[src/rtl/tank_flow_controller.sv]
// tank_flow_controller: sequences the shared tank between refill and drip/sprinkler irrigation with sensor filtering.
module tank_flow_controller #(
  parameter int FILL_TIMEOUT = 500_000_000,
  parameter int ERR_FILTER = 1000
) (
  input  logic       clk,
  input  logic       init,
  input  logic       high_level_i,
  input  logic       middle_level_i,
  input  logic       low_level_i,
  input  logic [1:0] irrigation_req_i,
  input  logic       ack_i,
  output logic       inlet_valve_o,
  output logic       drip_o,
  output logic       sprinkler_o,
  output logic       error_o,
  output logic       alarm_o,
  output logic [1:0] state_o
);
  localparam int FW = $clog2(FILL_TIMEOUT + 1);
  localparam int EW = $clog2(ERR_FILTER + 1);
  typedef enum logic [1:0] {IDLE = 2'b00, IRRIGATE = 2'b01, FILL = 2'b10, ERROR = 2'b11} state_t;
  state_t state, state_nxt;
  logic mode, mode_nxt;
  logic [FW-1:0] fill_cnt;
  logic [EW-1:0] err_cnt, err_nxt;
  logic [2:0] lvl;
  logic valid, req_act;
  assign lvl = {high_level_i, middle_level_i, low_level_i};
  assign valid = lvl == 3'b000 || lvl == 3'b001 || lvl == 3'b011 || lvl == 3'b111;
  assign req_act = irrigation_req_i == 2'b01 || irrigation_req_i == 2'b10;
  assign err_nxt = valid ? '0 : (err_cnt == EW'(ERR_FILTER)) ? err_cnt : err_cnt + EW'(1);
  always_comb begin
    state_nxt = state;
    mode_nxt = mode;
    case (state)
      IDLE: begin
        if (!low_level_i) state_nxt = FILL;
        else if (irrigation_req_i == 2'b01) begin
          state_nxt = IRRIGATE;
          mode_nxt = 1'b0;
        end else if (irrigation_req_i == 2'b10 && middle_level_i) begin
          state_nxt = IRRIGATE;
          mode_nxt = 1'b1;
        end else if (irrigation_req_i == 2'b10) state_nxt = FILL;
      end
      IRRIGATE: begin
        if (mode ? !middle_level_i : !low_level_i) state_nxt = FILL;
        else if (irrigation_req_i != (mode ? 2'b10 : 2'b01)) state_nxt = IDLE;
      end
      FILL: begin
        if (high_level_i) state_nxt = IDLE;
        else if (fill_cnt == FW'(FILL_TIMEOUT - 1)) state_nxt = ERROR;
      end
      ERROR: if (ack_i && valid && err_cnt == '0) state_nxt = IDLE;
    endcase
    // A persistent inconsistent reading overrides every other transition
    if (err_nxt == EW'(ERR_FILTER)) state_nxt = ERROR;
  end
  always_ff @(posedge clk or posedge init) begin
    if (init) begin
      state <= IDLE;
      mode <= 1'b0;
      fill_cnt <= '0;
      err_cnt <= '0;
    end else begin
      state <= state_nxt;
      mode <= mode_nxt;
      fill_cnt <= (state != FILL) ? '0 : (fill_cnt == FW'(FILL_TIMEOUT)) ? fill_cnt : fill_cnt + FW'(1);
      err_cnt <= err_nxt;
    end
  end
  assign inlet_valve_o = state == FILL;
  assign drip_o = state == IRRIGATE && !mode;
  assign sprinkler_o = state == IRRIGATE && mode;
  assign error_o = state == ERROR;
  assign alarm_o = state == ERROR || (state == FILL && req_act);
  assign state_o = state;
endmodule

[config.mk]
export PLATFORM = ihp-sg13g2
export DESIGN_NAME = tank_flow_controller
export DESIGN_NICKNAME = d
export VERILOG_FILES = /design/src/rtl/tank_flow_controller.sv
export SDC_FILE = /design/constraint.sdc
export NUM_CORES = 1
export LEC_CHECK = 0
export BUFFER_PORTS_ARGS = -buffer_cell sg13g2_buf_2
export CAP_MARGIN = 0
export CORE_MARGIN = 18
export CORE_UTILIZATION = 45
export CTS_CLUSTER_SIZE = 4
export DETAILED_ROUTE_END_ITERATION = 10
export PLACE_DENSITY = 0.67
export SYNTH_ARGS = -nofsm -noshare
export SYNTH_HDL_FRONTEND = slang
export SYNTH_SLANG_ARGS = --single-unit
export TNS_END_PERCENT = 5
[constraint.sdc]
create_clock -name clk -period 1.59 [get_ports clk]
set_input_delay 0.0795 -clock clk [delete_from_list [all_inputs] [get_ports clk]]
set_output_delay 0.0795 -clock clk [all_outputs]
set_load 0.05 [all_outputs]
# [Word level (Yosys, flattened, before mapping)]
# Cells that the tools add are included.
[word_totals] reg_bits=42 out_inout_bits=7
[op_classes] n_addsub=2 eq_ne=19 n_mux=19 n_reduce_logical=20
[ops] operator="$eq 29x29->1 const B" count=2
[ops] operator="$mux 29" count=2
[ops] operator="$add 29x1->29 const B" count=1
[ops] operator="$mux 2" count=11
[ops] operator="$eq 10x10->1 const B" count=2
[ops] operator="$mux 10" count=2
[ops] operator="$add 10x1->10 const B" count=1
[ops] operator="$logic_not 10->1" count=1
[ops] operator="$pmux 2 s4" count=1
[ops] operator="$eq 2x2->1 const B" count=3
[ops] operator="$logic_and 1x1->1" count=6
[ops] operator="$ne 6x6->1 const B" count=1
[ops] operator="$logic_or 1x1->1" count=5
[ops] operator="$eq 2x1->1 const B" count=2
[ops] operator="$ne 2x2->1 const B" count=2
[ops] operator="$ne 4x2->1 const B" count=1
[ops] operator="$ne 4x4->1 const B" count=1
[ops] operator="$reduce_and 4->1" count=1
[ops] operator="$eq 3x1->1 const B" count=1
[ops] operator="$eq 3x2->1 const B" count=1
[ops] operator="$eq 3x3->1 const B" count=1
[ops] operator="$logic_not 1->1" count=3
[ops] operator="$logic_not 3->1" count=1
[ops] operator="$mux 1" count=3
[ops] operator="5 further kinds" count=5

# [Logic depth before layout (Yosys ltp)]
# Gate-level depths: netlist of the first run.
[depth] word_depth=9 ltp_mapped=7 mapped_depth_nobuf=6

# [Least setup slack after synthesis of the first run]
# OpenSTA, ideal clock, no wires.
[synth_path] path_type="register -> register" start="reg state[0], in the netlist state_o[0]" end="reg state[1], in the netlist state_o[1]" setup_ps=123 t_arrival_ps=1354 required_ps=1467 path_slack_ps=113 path_stages_with_launch=6 path_buffers=0 period_less_slack_ps=1477 cell_sequence="dfrbpq_1 -> inv_1 -> nor3_1 -> a221oi_1 -> a21oi_1 -> o21ai_1"
[synth_between] elab_chain_cells=3 elab_cells_between_ends=11
[synth_lines] element="start: declaration" line_no="23" source="state_t state, state_nxt;"
[synth_lines] element="start signal: assignment" line_no="67" source="state <= state_nxt;"
[synth_lines] element="$eq 2x1->1 (tied with other cells)" line_no="36" source="case (state)"
[synth_lines] element="$ne 4x4->1 (no line) (tied with other cells)"
[synth_lines] element="$reduce_and 4->1 (no line) / $mux 2 (equally long branches)"
# Several ways; a longest one is shown, not always the timed one.
# A chain may end at the register's enable or synchronous reset.

# [Worst setup path after layout of the first run]
[layout_path] start="reg fill_cnt[1]" end="reg fill_cnt[16]"
[layout_between] elab_chain_cells=3 elab_cells_between_ends=5
[layout_lines] element="start: declaration" line_no="25" source="logic [FW-1:0] fill_cnt;"
[layout_lines] element="start signal: assignment" line_no="69" source="fill_cnt <= (state != FILL) ? '0 : (fill_cnt == FW'(FILL_TIMEOUT)) ? fill_cnt : fill_cnt + FW'(1);"
[layout_lines] element="$add 29x1->29" line_no="69"
[layout_lines] element="$mux 29 (2 in series)" line_no="69"
# Several ways; a longest one is shown, not always the timed one. The select of a mux whose other input is x is not followed.

==> flow_summary.ini, run 1 <==
[power_and_ir_drop]
p_leak_uw = 0.298
power-per-cell-area_nw_per_um2 = 528
peakVddDrop_uv = 3330
power_uw = 2430

[route]
drt_pass1_iterations = 4
vias_per_cell = 6.05
maxUsedRoutingLayer = Metal4
wl_metal2_um = 3270
vias = 1816
drc_errors = 0
drt_iter0_drc = 53
antenna_left = 0
wl_metal4_um = 58
route.metal3.wl_um = 2910
wirelength_um = 6240
wl_per_cell_um = 20.8

[layout]
nFillCells = 528
mostFrequentLayoutCell = dfrbpq_1
nets = 304
final_cell_mix = dfrbpq_1 (42), nor2_1 (40), inv_1 (25)
drive_gt1_share_pct = 10.7
multi_input_area_um2 = 2020
ff_latch_area_um2 = 2060
areaGrowthSynthToFinish_pct = 8.24
antenna_cells = 0

[sta]
slew_viol_final = 0
layout_min_cycle_time_ns = 1.36
rsz0062_at_grt = false
finalHoldViolCount = 0
tns_ns = 0
fmax_mhz = 735
worst_slew_pin_slew_ns = 0.272
post-route-period-util_pct = 85.5
skew_ns = 0.00344
setup_violations = 0
slew_headroom_pct = 89.1
drv_fanout = 0

[critical_path]
cp-start-kind = register
cpPeakStageDelay_ns = 0.23
cp_top_family = simple AND/OR/NAND/NOR gates
crit_required_ns = 1.70
r2r_slack_ns = 0.23
cp.buffers_inverters = 2
critPathKind = reg2reg
reg2reg_depth = 7
crit_fanout = 8
critPathLaunch = fill_cnt[1]$_DFFE_PP0P_
crit_chain = and4_1 -> nand4_1 -> buf_4 -> buf_1 -> nor4_2 -> xnor2_1 -> nor2_1
r2r-end = fill_cnt[16]$_DFFE_PP0P_
cp-end-kind = register
worstReg2RegStart = fill_cnt[1]$_DFFE_PP0P_
crit_path_top_delay_cell = dfrbpq_1
arrival_ns = 1.47

[min_path]
hold_path_class = in2async

[logic_synthesis]
ys_seq_area_share_pct = 48.4
yosys_warnings = 1
synth_area_um2 = 4250
ys_types = 25
ys_seq_elements = 42
syn_inst = 262
syn_nets = 270
syn_area_per_cell_um2 = 16.2

[floorplan]
rows = 25
core_um2 = 9120
die-width_um = 133
fp.dieH_um = 133
initial_core_util_pct = 46.6
ios = 15
taps = 0
die_area_um2 = 17700

[grt]
overflow = 0
antenna_found_initial = 0
grt_pass1_vias = 1903
grt_max_degree = 9
grt_use_total_pct = 5.25
grt_pass1_wl_um = 10600

[clocking]
hold_buffers = 0
clkLatencyLatePin_ns = 0.23
ctsResizeCount = 0
cts_made_buffers = 9
cts_setup_buffers = 0
cts_buffer_depth = 2
htreeDepth = 3
clockRootBuffer = buf_4
cts.sinks = 42
cts_tree = built
cts.clk_slew.worst_paths_ns = 0.05

[place]
port_buffers = 14
dp_hpwl_um = 4690
gp_congestion = 0.436

[run_status]
status = complete, no violations

[flow_run]
cap_violations = 0
[synthesized netlist by cell type]
library cell,instances,share of area [%]
and4_1,6,2.1
o21ai_1,6,1.3
buf_1,5,0.85
nand3b_1,1,0.30
nor3_1,8,1.7
nor4_2,7,3.6
nor2_1,40,6.8
nand2b_1,7,1.5
a21o_1,3,0.90
inv_1,19,2.4
a221oi_1,1,0.34
nor4_1,8,2.1
xor2_1,13,4.4
nor2b_1,6,1.3
or4_1,1,0.34
dfrbpq_1,42,48
nand3_1,12,2.6
buf_4,2,0.68
or2_1,2,0.43
a21oi_1,10,2.1
nand4_1,11,2.8
nand2_1,21,3.6
and2_1,7,1.5
xnor2_1,21,7.2
a22oi_1,3,0.77
[through the flow]
stage,hold WS (ns),util (%),area (µm²),setup slack (ns),cells
after floorplan,0.204,-,4250,0.113,262
after global placement,0.301,48.6,4430,0.279,285
after detailed placement,0.306,48.6,4430,0.239,285
after CTS,0.0735,50.4,4600,0.225,300
after global routing,0.0742,50.4,4600,0.0895,300
final,0.0794,50.4,4600,0.230,300
[area by class of cell]
class                           instances  area share, %
Sequential cell                        42           44.8
Clock inverter                          6          0.710
Multi-Input combinational cell        194           44.0
Inverter                               19           2.25
Clock buffer                            9           2.84
Timing Repair Buffer                   30           5.49
[flip-flops by register name, summed over array words and instances (netlist names)]
| name | flops |
|---|---|
| fill_cnt | 29 |
| err_cnt | 10 |
| state_o | 2 |
| mode | 1 |
[logic make-up after synthesis]
family / after synthesis / share of synthesized area [%]
XOR/XNOR: 34 / 11.6
AO/OA/AOI/OAI: 23 / 5.42
flip-flops: 42 / 48.4
AND/OR/NAND/NOR: 137 / 30.5
buffers and inverters: 26 / 3.97
[metal layers]
metal,up-vias,GRT usage (%)
Metal3,15,8.55
Metal4,0,0
Metal5,-,0
Metal1,993,-
Metal2,808,13.0
[worst max path at each step]
stage	to	cells after the start
after global placement	fill_cnt[17]$_DFFE_PP0P_	7
final	fill_cnt[16]$_DFFE_PP0P_	7
after detailed placement	fill_cnt[16]$_DFFE_PP0P_	7
after global routing	fill_cnt[16]$_DFFE_PP0P_	7
after floorplan	state_o[1]$_DFFE_PP0P_	5
after CTS	fill_cnt[16]$_DFFE_PP0P_	7
[power breakdown]
| group | switching [µW] | internal (µW) |
|---|---|---|
| sequential | 52.8 | 1500 |
| clock | 245 | 219 |
| combinational | 288 | 119 |
| total | 586 | 1840 |
(Power assumes the default switching activity.)
==> run 2, diff against run 1 <==
--- a/config.mk
+++ b/config.mk
@@ -12,6 +12,7 @@
 export CTS_CLUSTER_SIZE = 4
 export DETAILED_ROUTE_END_ITERATION = 10
 export PLACE_DENSITY = 0.67
+export SETUP_SLACK_MARGIN = 0.3
 export SYNTH_ARGS = -nofsm -noshare
 export SYNTH_HDL_FRONTEND = slang
 export SYNTH_SLANG_ARGS = --single-unit
==> flow_summary.ini, run 2 (same netlist as run 1, synthesis figures left out) <==
[flow_run]
cap_violations = 0

[sta]
worst_slew_pin_slew_ns = 0.250
slew_viol_final = 0
rsz0062_at_grt = true
post-route-period-util_pct = 80.0
setup_violations = 0
slew_headroom_pct = 90.0
tns_ns = 0
finalHoldViolCount = 0
layout_min_cycle_time_ns = 1.27
whs_ns = 0.0982
drv_fanout = 0
fmax_mhz = 786
skew_ns = 0.00310

[layout]
final_cell_mix = dfrbpq_1 (42), nor2_1 (40), inv_1 (25)
antenna_cells = 0
nFillCells = 529
areaGrowthSynthToFinish_pct = 9.95
regMostFlops = fill_cnt
largest_reg_flops = 29
nets = 309
drive_gt1_share_pct = 12.5
multi_input_area_um2 = 2050
ff_latch_area_um2 = 2060
mostFrequentLayoutCell = dfrbpq_1

[power_and_ir_drop]
p_comb_share_pct = 16.9
power-per-cell-area_nw_per_um2 = 521
switchingPower_uw = 589
p_leak_uw = 0.293
power.internal_uw = 1840
p_sw_share_pct = 24.2
peakVddDrop_uv = 3850
clockPowerShare_pct = 19.2
p_seq_share_pct = 63.9

[route]
drt_iter0_drc = 106
antenna_left = 0
wl_metal4_um = 136
wl_per_cell_um = 21.6
drt_pass1_iterations = 4
wirelength_um = 6590
drc_errors = 0
vias_per_cell = 6.07
wl_metal2_um = 3420
route.metal3.wl_um = 3030
vias = 1852

[critical_path]
cp-end-kind = register
crit_chain = and2_1 -> nand4_1 -> buf_1 -> nor4_2 -> a21oi_1 -> nand2b_1
arrival_ns = 1.38
cpPeakStageDelay_ns = 0.22
cp-start-kind = register
crit_fanout = 5
critPathKind = reg2reg
crit_path_top_delay_cell = dfrbpq_1
crit_required_ns = 1.70

[floorplan]
die-width_um = 133
core_um2 = 9120
taps = 0
initial_core_util_pct = 46.6
ios = 15
rows = 25
die_area_um2 = 17700
fp.dieH_um = 133

[clocking]
cts.sinks = 42
clkLatencyLatePin_ns = 0.23
clockRootBuffer = buf_4
cts_buffer_depth = 2
hold_buffers = 0
htreeDepth = 3
cts.clk_slew.worst_paths_ns = 0.04
cts_tree = built
cts_made_buffers = 9

[grt]
antenna_found_initial = 0
grt_pass1_vias = 1840
grt_max_degree = 9
grt_use_total_pct = 5.19
overflow = 0
grt_pass1_wl_um = 10400

[run_status]
status = complete, no violations

[place]
gp_congestion = 0.436
dp_hpwl_um = 4690
port_buffers = 14

[min_path]
hold_path_class = in2reg
-- run 2: cell count changes in the layout (fill, tap and decap cells not counted) --
| cell | previous run | this run |
|---|---|---|
| nor4_2 | 7 | 9 |
| buf_1 | 14 | 17 |
| nor3_1 | 8 | 7 |
| nand2_2 | 0 | 1 |
| nor3_2 | 0 | 1 |
| nor4_1 | 8 | 6 |
| buf_2 | 15 | 17 |
| nand2_1 | 21 | 20 |
-- run 2: metal layers --
metal,share of wire (%),global-route usage [%]
Metal2,52,12.8
Metal3,46,8.49
Metal4,2.1,0
Metal5,0,0
-- run 2: per-stage QoR --
step / worst slack (ns) / utilization [%] / cell area (µm²) / instances / total power, µW
2_1_floorplan: 0.298 / - / 4250 / 262 / 1850
3_3_place_gp: 0.263 / 48.8 / 4450 / 287 / 1990
3_5_place_dp: 0.235 / 48.8 / 4450 / 287 / 1990
4_1_cts: 0.288 / 50.7 / 4620 / 303 / 2460
5_1_grt: 0.254 / 51.2 / 4670 / 305 / 2540
6_report: 0.318 / 51.2 / 4670 / 305 / 2430
-- run 2: worst paths after layout --
check / start / end / slack (ns) / cells past startpoint
min in group asynchronous: init / state_o[1]$_DFFE_PP0P_ / 0.18 / 2
setup / recovery: fill_cnt[8]$_DFFE_PP0P_ / fill_cnt[21]$_DFFE_PP0P_ / 0.32 / 6
max in group asynchronous: init / fill_cnt[27]$_DFFE_PP0P_ / 0.98 / 4
hold reg to reg: fill_cnt[0]$_DFFE_PP0P_ / fill_cnt[0]$_DFFE_PP0P_ / 0.32 / 1
setup reg to reg: fill_cnt[8]$_DFFE_PP0P_ / fill_cnt[21]$_DFFE_PP0P_ / 0.32 / 6
hold / removal: irrigation_req_i[1] / mode$_DFFE_PP0P_ / 0.1 / 3
-- run 2: power groups by stage --
stage,logic [µW],clock network [µW],registers (µW)
CTS,420,482,1550
floorplan,257,0,1600
global placement,414,0,1570
global route,456,525,1560
finish,412,466,1560
detailed placement,417,0,1570
-- run 2: layout make-up --
| class | count | area share (%) |
|---|---|---|
| inverters | 19 | 2.21 |
| repair buffers | 35 | 6.25 |
| clock buffers | 9 | 2.80 |
| multi-input cells | 194 | 44.0 |
| clock inverters | 6 | 0.699 |
| flip-flops and latches | 42 | 44.1 |
-- run 2: timing repair --
action                                  4_1_cts  5_1_grt
pin swaps                                     0        3
cloned                                        0        0
setup buffers                                 1        2
gates resized for setup                       0        5
endpoints found under the setup margin        8       15
-- run 2: critical path: cells and delay by family, from the launching register on --
kind | cells | cell delay [ns]
and+or+nand+nor | 4 | 0.64
DFF | 1 | 0.22
buffers and inverters | 1 | 0.19
AOI/OAI and AO/OA | 1 | 0.10
==> run 3, diff against run 2 <==
==> constraint.sdc (replaced) <==
create_clock -name clk -period 1.31 [get_ports clk]
set_input_delay 0.0655 -clock clk [delete_from_list [all_inputs] [get_ports clk]]
set_output_delay 0.0655 -clock clk [all_outputs]
set_load 0.05 [all_outputs]
==> flow_summary.ini, run 3 (same netlist as run 1, synthesis figures left out) <==
[clocking]
htreeDepth = 3
clkLatencyLatePin_ns = 0.23
cts_buffer_depth = 2
hold_buffers = 0
clockRootBuffer = buf_4
cts_tree = built
cts.clk_slew.worst_paths_ns = 0.05
cts.sinks = 42
cts_made_buffers = 9

[grt]
grt_pass1_vias = 1894
antenna_found_initial = 0
grt_pass1_wl_um = 11000
grt_max_degree = 9
overflow = 0
grt_use_total_pct = 5.44

[sta]
drv_fanout = 0
layout_min_cycle_time_ns = 1.21
worst_slew_pin_slew_ns = 0.224
post-route-period-util_pct = 92.3
skew_ns = 0.00603
finalHoldViolCount = 0
tns_ns = 0
fmax_mhz = 827
slew_viol_final = 0
slew_headroom_pct = 91.1
rsz0062_at_grt = true
setup_violations = 0

[critical_path]
crit_fanout = 8
cp-start-kind = register
critPathKind = reg2reg
cp-end-kind = register
crit_required_ns = 1.41
arrival_ns = 1.31

[power_and_ir_drop]
power-per-cell-area_nw_per_um2 = 624
peakVddDrop_uv = 5610
p_leak_uw = 0.285

[flow_run]
cap_violations = 0

[floorplan]
ios = 15
initial_core_util_pct = 46.6
rows = 25
die-width_um = 133
die_area_um2 = 17700
taps = 0
core_um2 = 9120
fp.dieH_um = 133

[layout]
fin_cells = 321
mostFrequentLayoutCell = nor2_1
multi_input_area_um2 = 2050
ff_latch_area_um2 = 2070
areaGrowthSynthToFinish_pct = 13.3
final_cell_mix = nor2_1 (40), dfrbpq_1 (36), buf_1 (26)
regMostFlops = fill_cnt
drive_gt1_share_pct = 16.2
largest_reg_flops = 29
nFillCells = 520
nets = 325
antenna_cells = 0

[route]
wl_metal2_um = 3770
wl_per_cell_um = 21.1
route.metal3.wl_um = 2860
drt_pass1_iterations = 4
wirelength_um = 6760
drt_iter0_drc = 134
vias_per_cell = 6.01
antenna_left = 0
vias = 1930
wl_metal4_um = 134
drc_errors = 0

[min_path]
hold_path_class = in2reg

[place]
dp.cells = 292
dp_hpwl_um = 4990
port_buffers = 14
gp_congestion = 0.436

[run_status]
status = complete, no violations
==> run 3: cell count changes in the layout (fill, tap and decap cells not counted), moves of 6 or more <==
cell,change
buf_1,+9
buf_2,+6
dfrbpq_1,-6
dfrbpq_2,+6
==> run 3: report_power, final <==
part	switching (µW)	internal, µW	total, µW
registers	52.6	1830	1880
logic	388	171	559
clock network	298	266	564
total	738	2270	3010
==> run 3: repair_timing <==
item / 4_1_cts / 5_1_grt
setup buffers: 9 / 5
pin swaps: 4 / 4
resized for setup: 13 / 0
endpoints found under the setup margin: 32 / 38
cloned: 0 / 0
==> run 3: path summary, 6_finish.rpt <==
path / start / end / slack (ns) / cells past startpoint
max: fill_cnt[2]$_DFFE_PP0P_ / fill_cnt[27]$_DFFE_PP0P_ / 0.10 / 7
min: irrigation_req_i[1] / mode$_DFFE_PP0P_ / 0.08 / 3
min reg2reg: fill_cnt[14]$_DFFE_PP0P_ / fill_cnt[14]$_DFFE_PP0P_ / 0.34 / 2
max in group asynchronous: init / err_cnt[9]$_DFF_PP0_ / 0.78 / 4
min in group asynchronous: init / fill_cnt[4]$_DFFE_PP0P_ / 0.17 / 2
max reg2reg: fill_cnt[2]$_DFFE_PP0P_ / fill_cnt[27]$_DFFE_PP0P_ / 0.10 / 7
==> run 3: per-stage QoR <==
stage / power [µW] / hold WS, ns / instance area, µm² / setup slack [ns] / utilization (%)
after floorplan: 2250 / 0.190 / 4250 / 0.0586 / -
after global placement: 2420 / 0.307 / 4500 / 0.0991 / 49.4
after detailed placement: 2430 / 0.313 / 4500 / 0.0597 / 49.4
after global routing: 3130 / 0.0683 / 4810 / 0.0125 / 52.8
final: 3010 / 0.0775 / 4810 / 0.101 / 52.8
after CTS: 3020 / 0.0649 / 4780 / 0.143 / 52.4
==> run 3: layout make-up <==
class                   instances  share of cell area, %
clock inverters                 6                  0.678
repair buffers                 51                   8.86
flip-flops and latches         42                   43.0
clock buffers                   9                   2.71
inverters                      19                   2.15
multi-input cells             194                   42.6
==> run 3: critical path, stage by stage (launching register included) <==
cell and delay [ns]:
dfrbpq_2 0.20, and4_1 0.17, nand4_1 0.14, buf_4 0.13, nor4_2 0.14, buf_2 0.14
nand3_1 0.09, a21oi_1 0.08
==> run 3: routing by layer <==
metal / part of all wire (%) / up-vias / global-route usage [%]
Metal1: - / 1038 / -
Metal2: 56 / 857 / 14.8
Metal3: 42 / 35 / 7.83
Metal4: 2.0 / 0 / 0
Metal5: 0 / - / 0
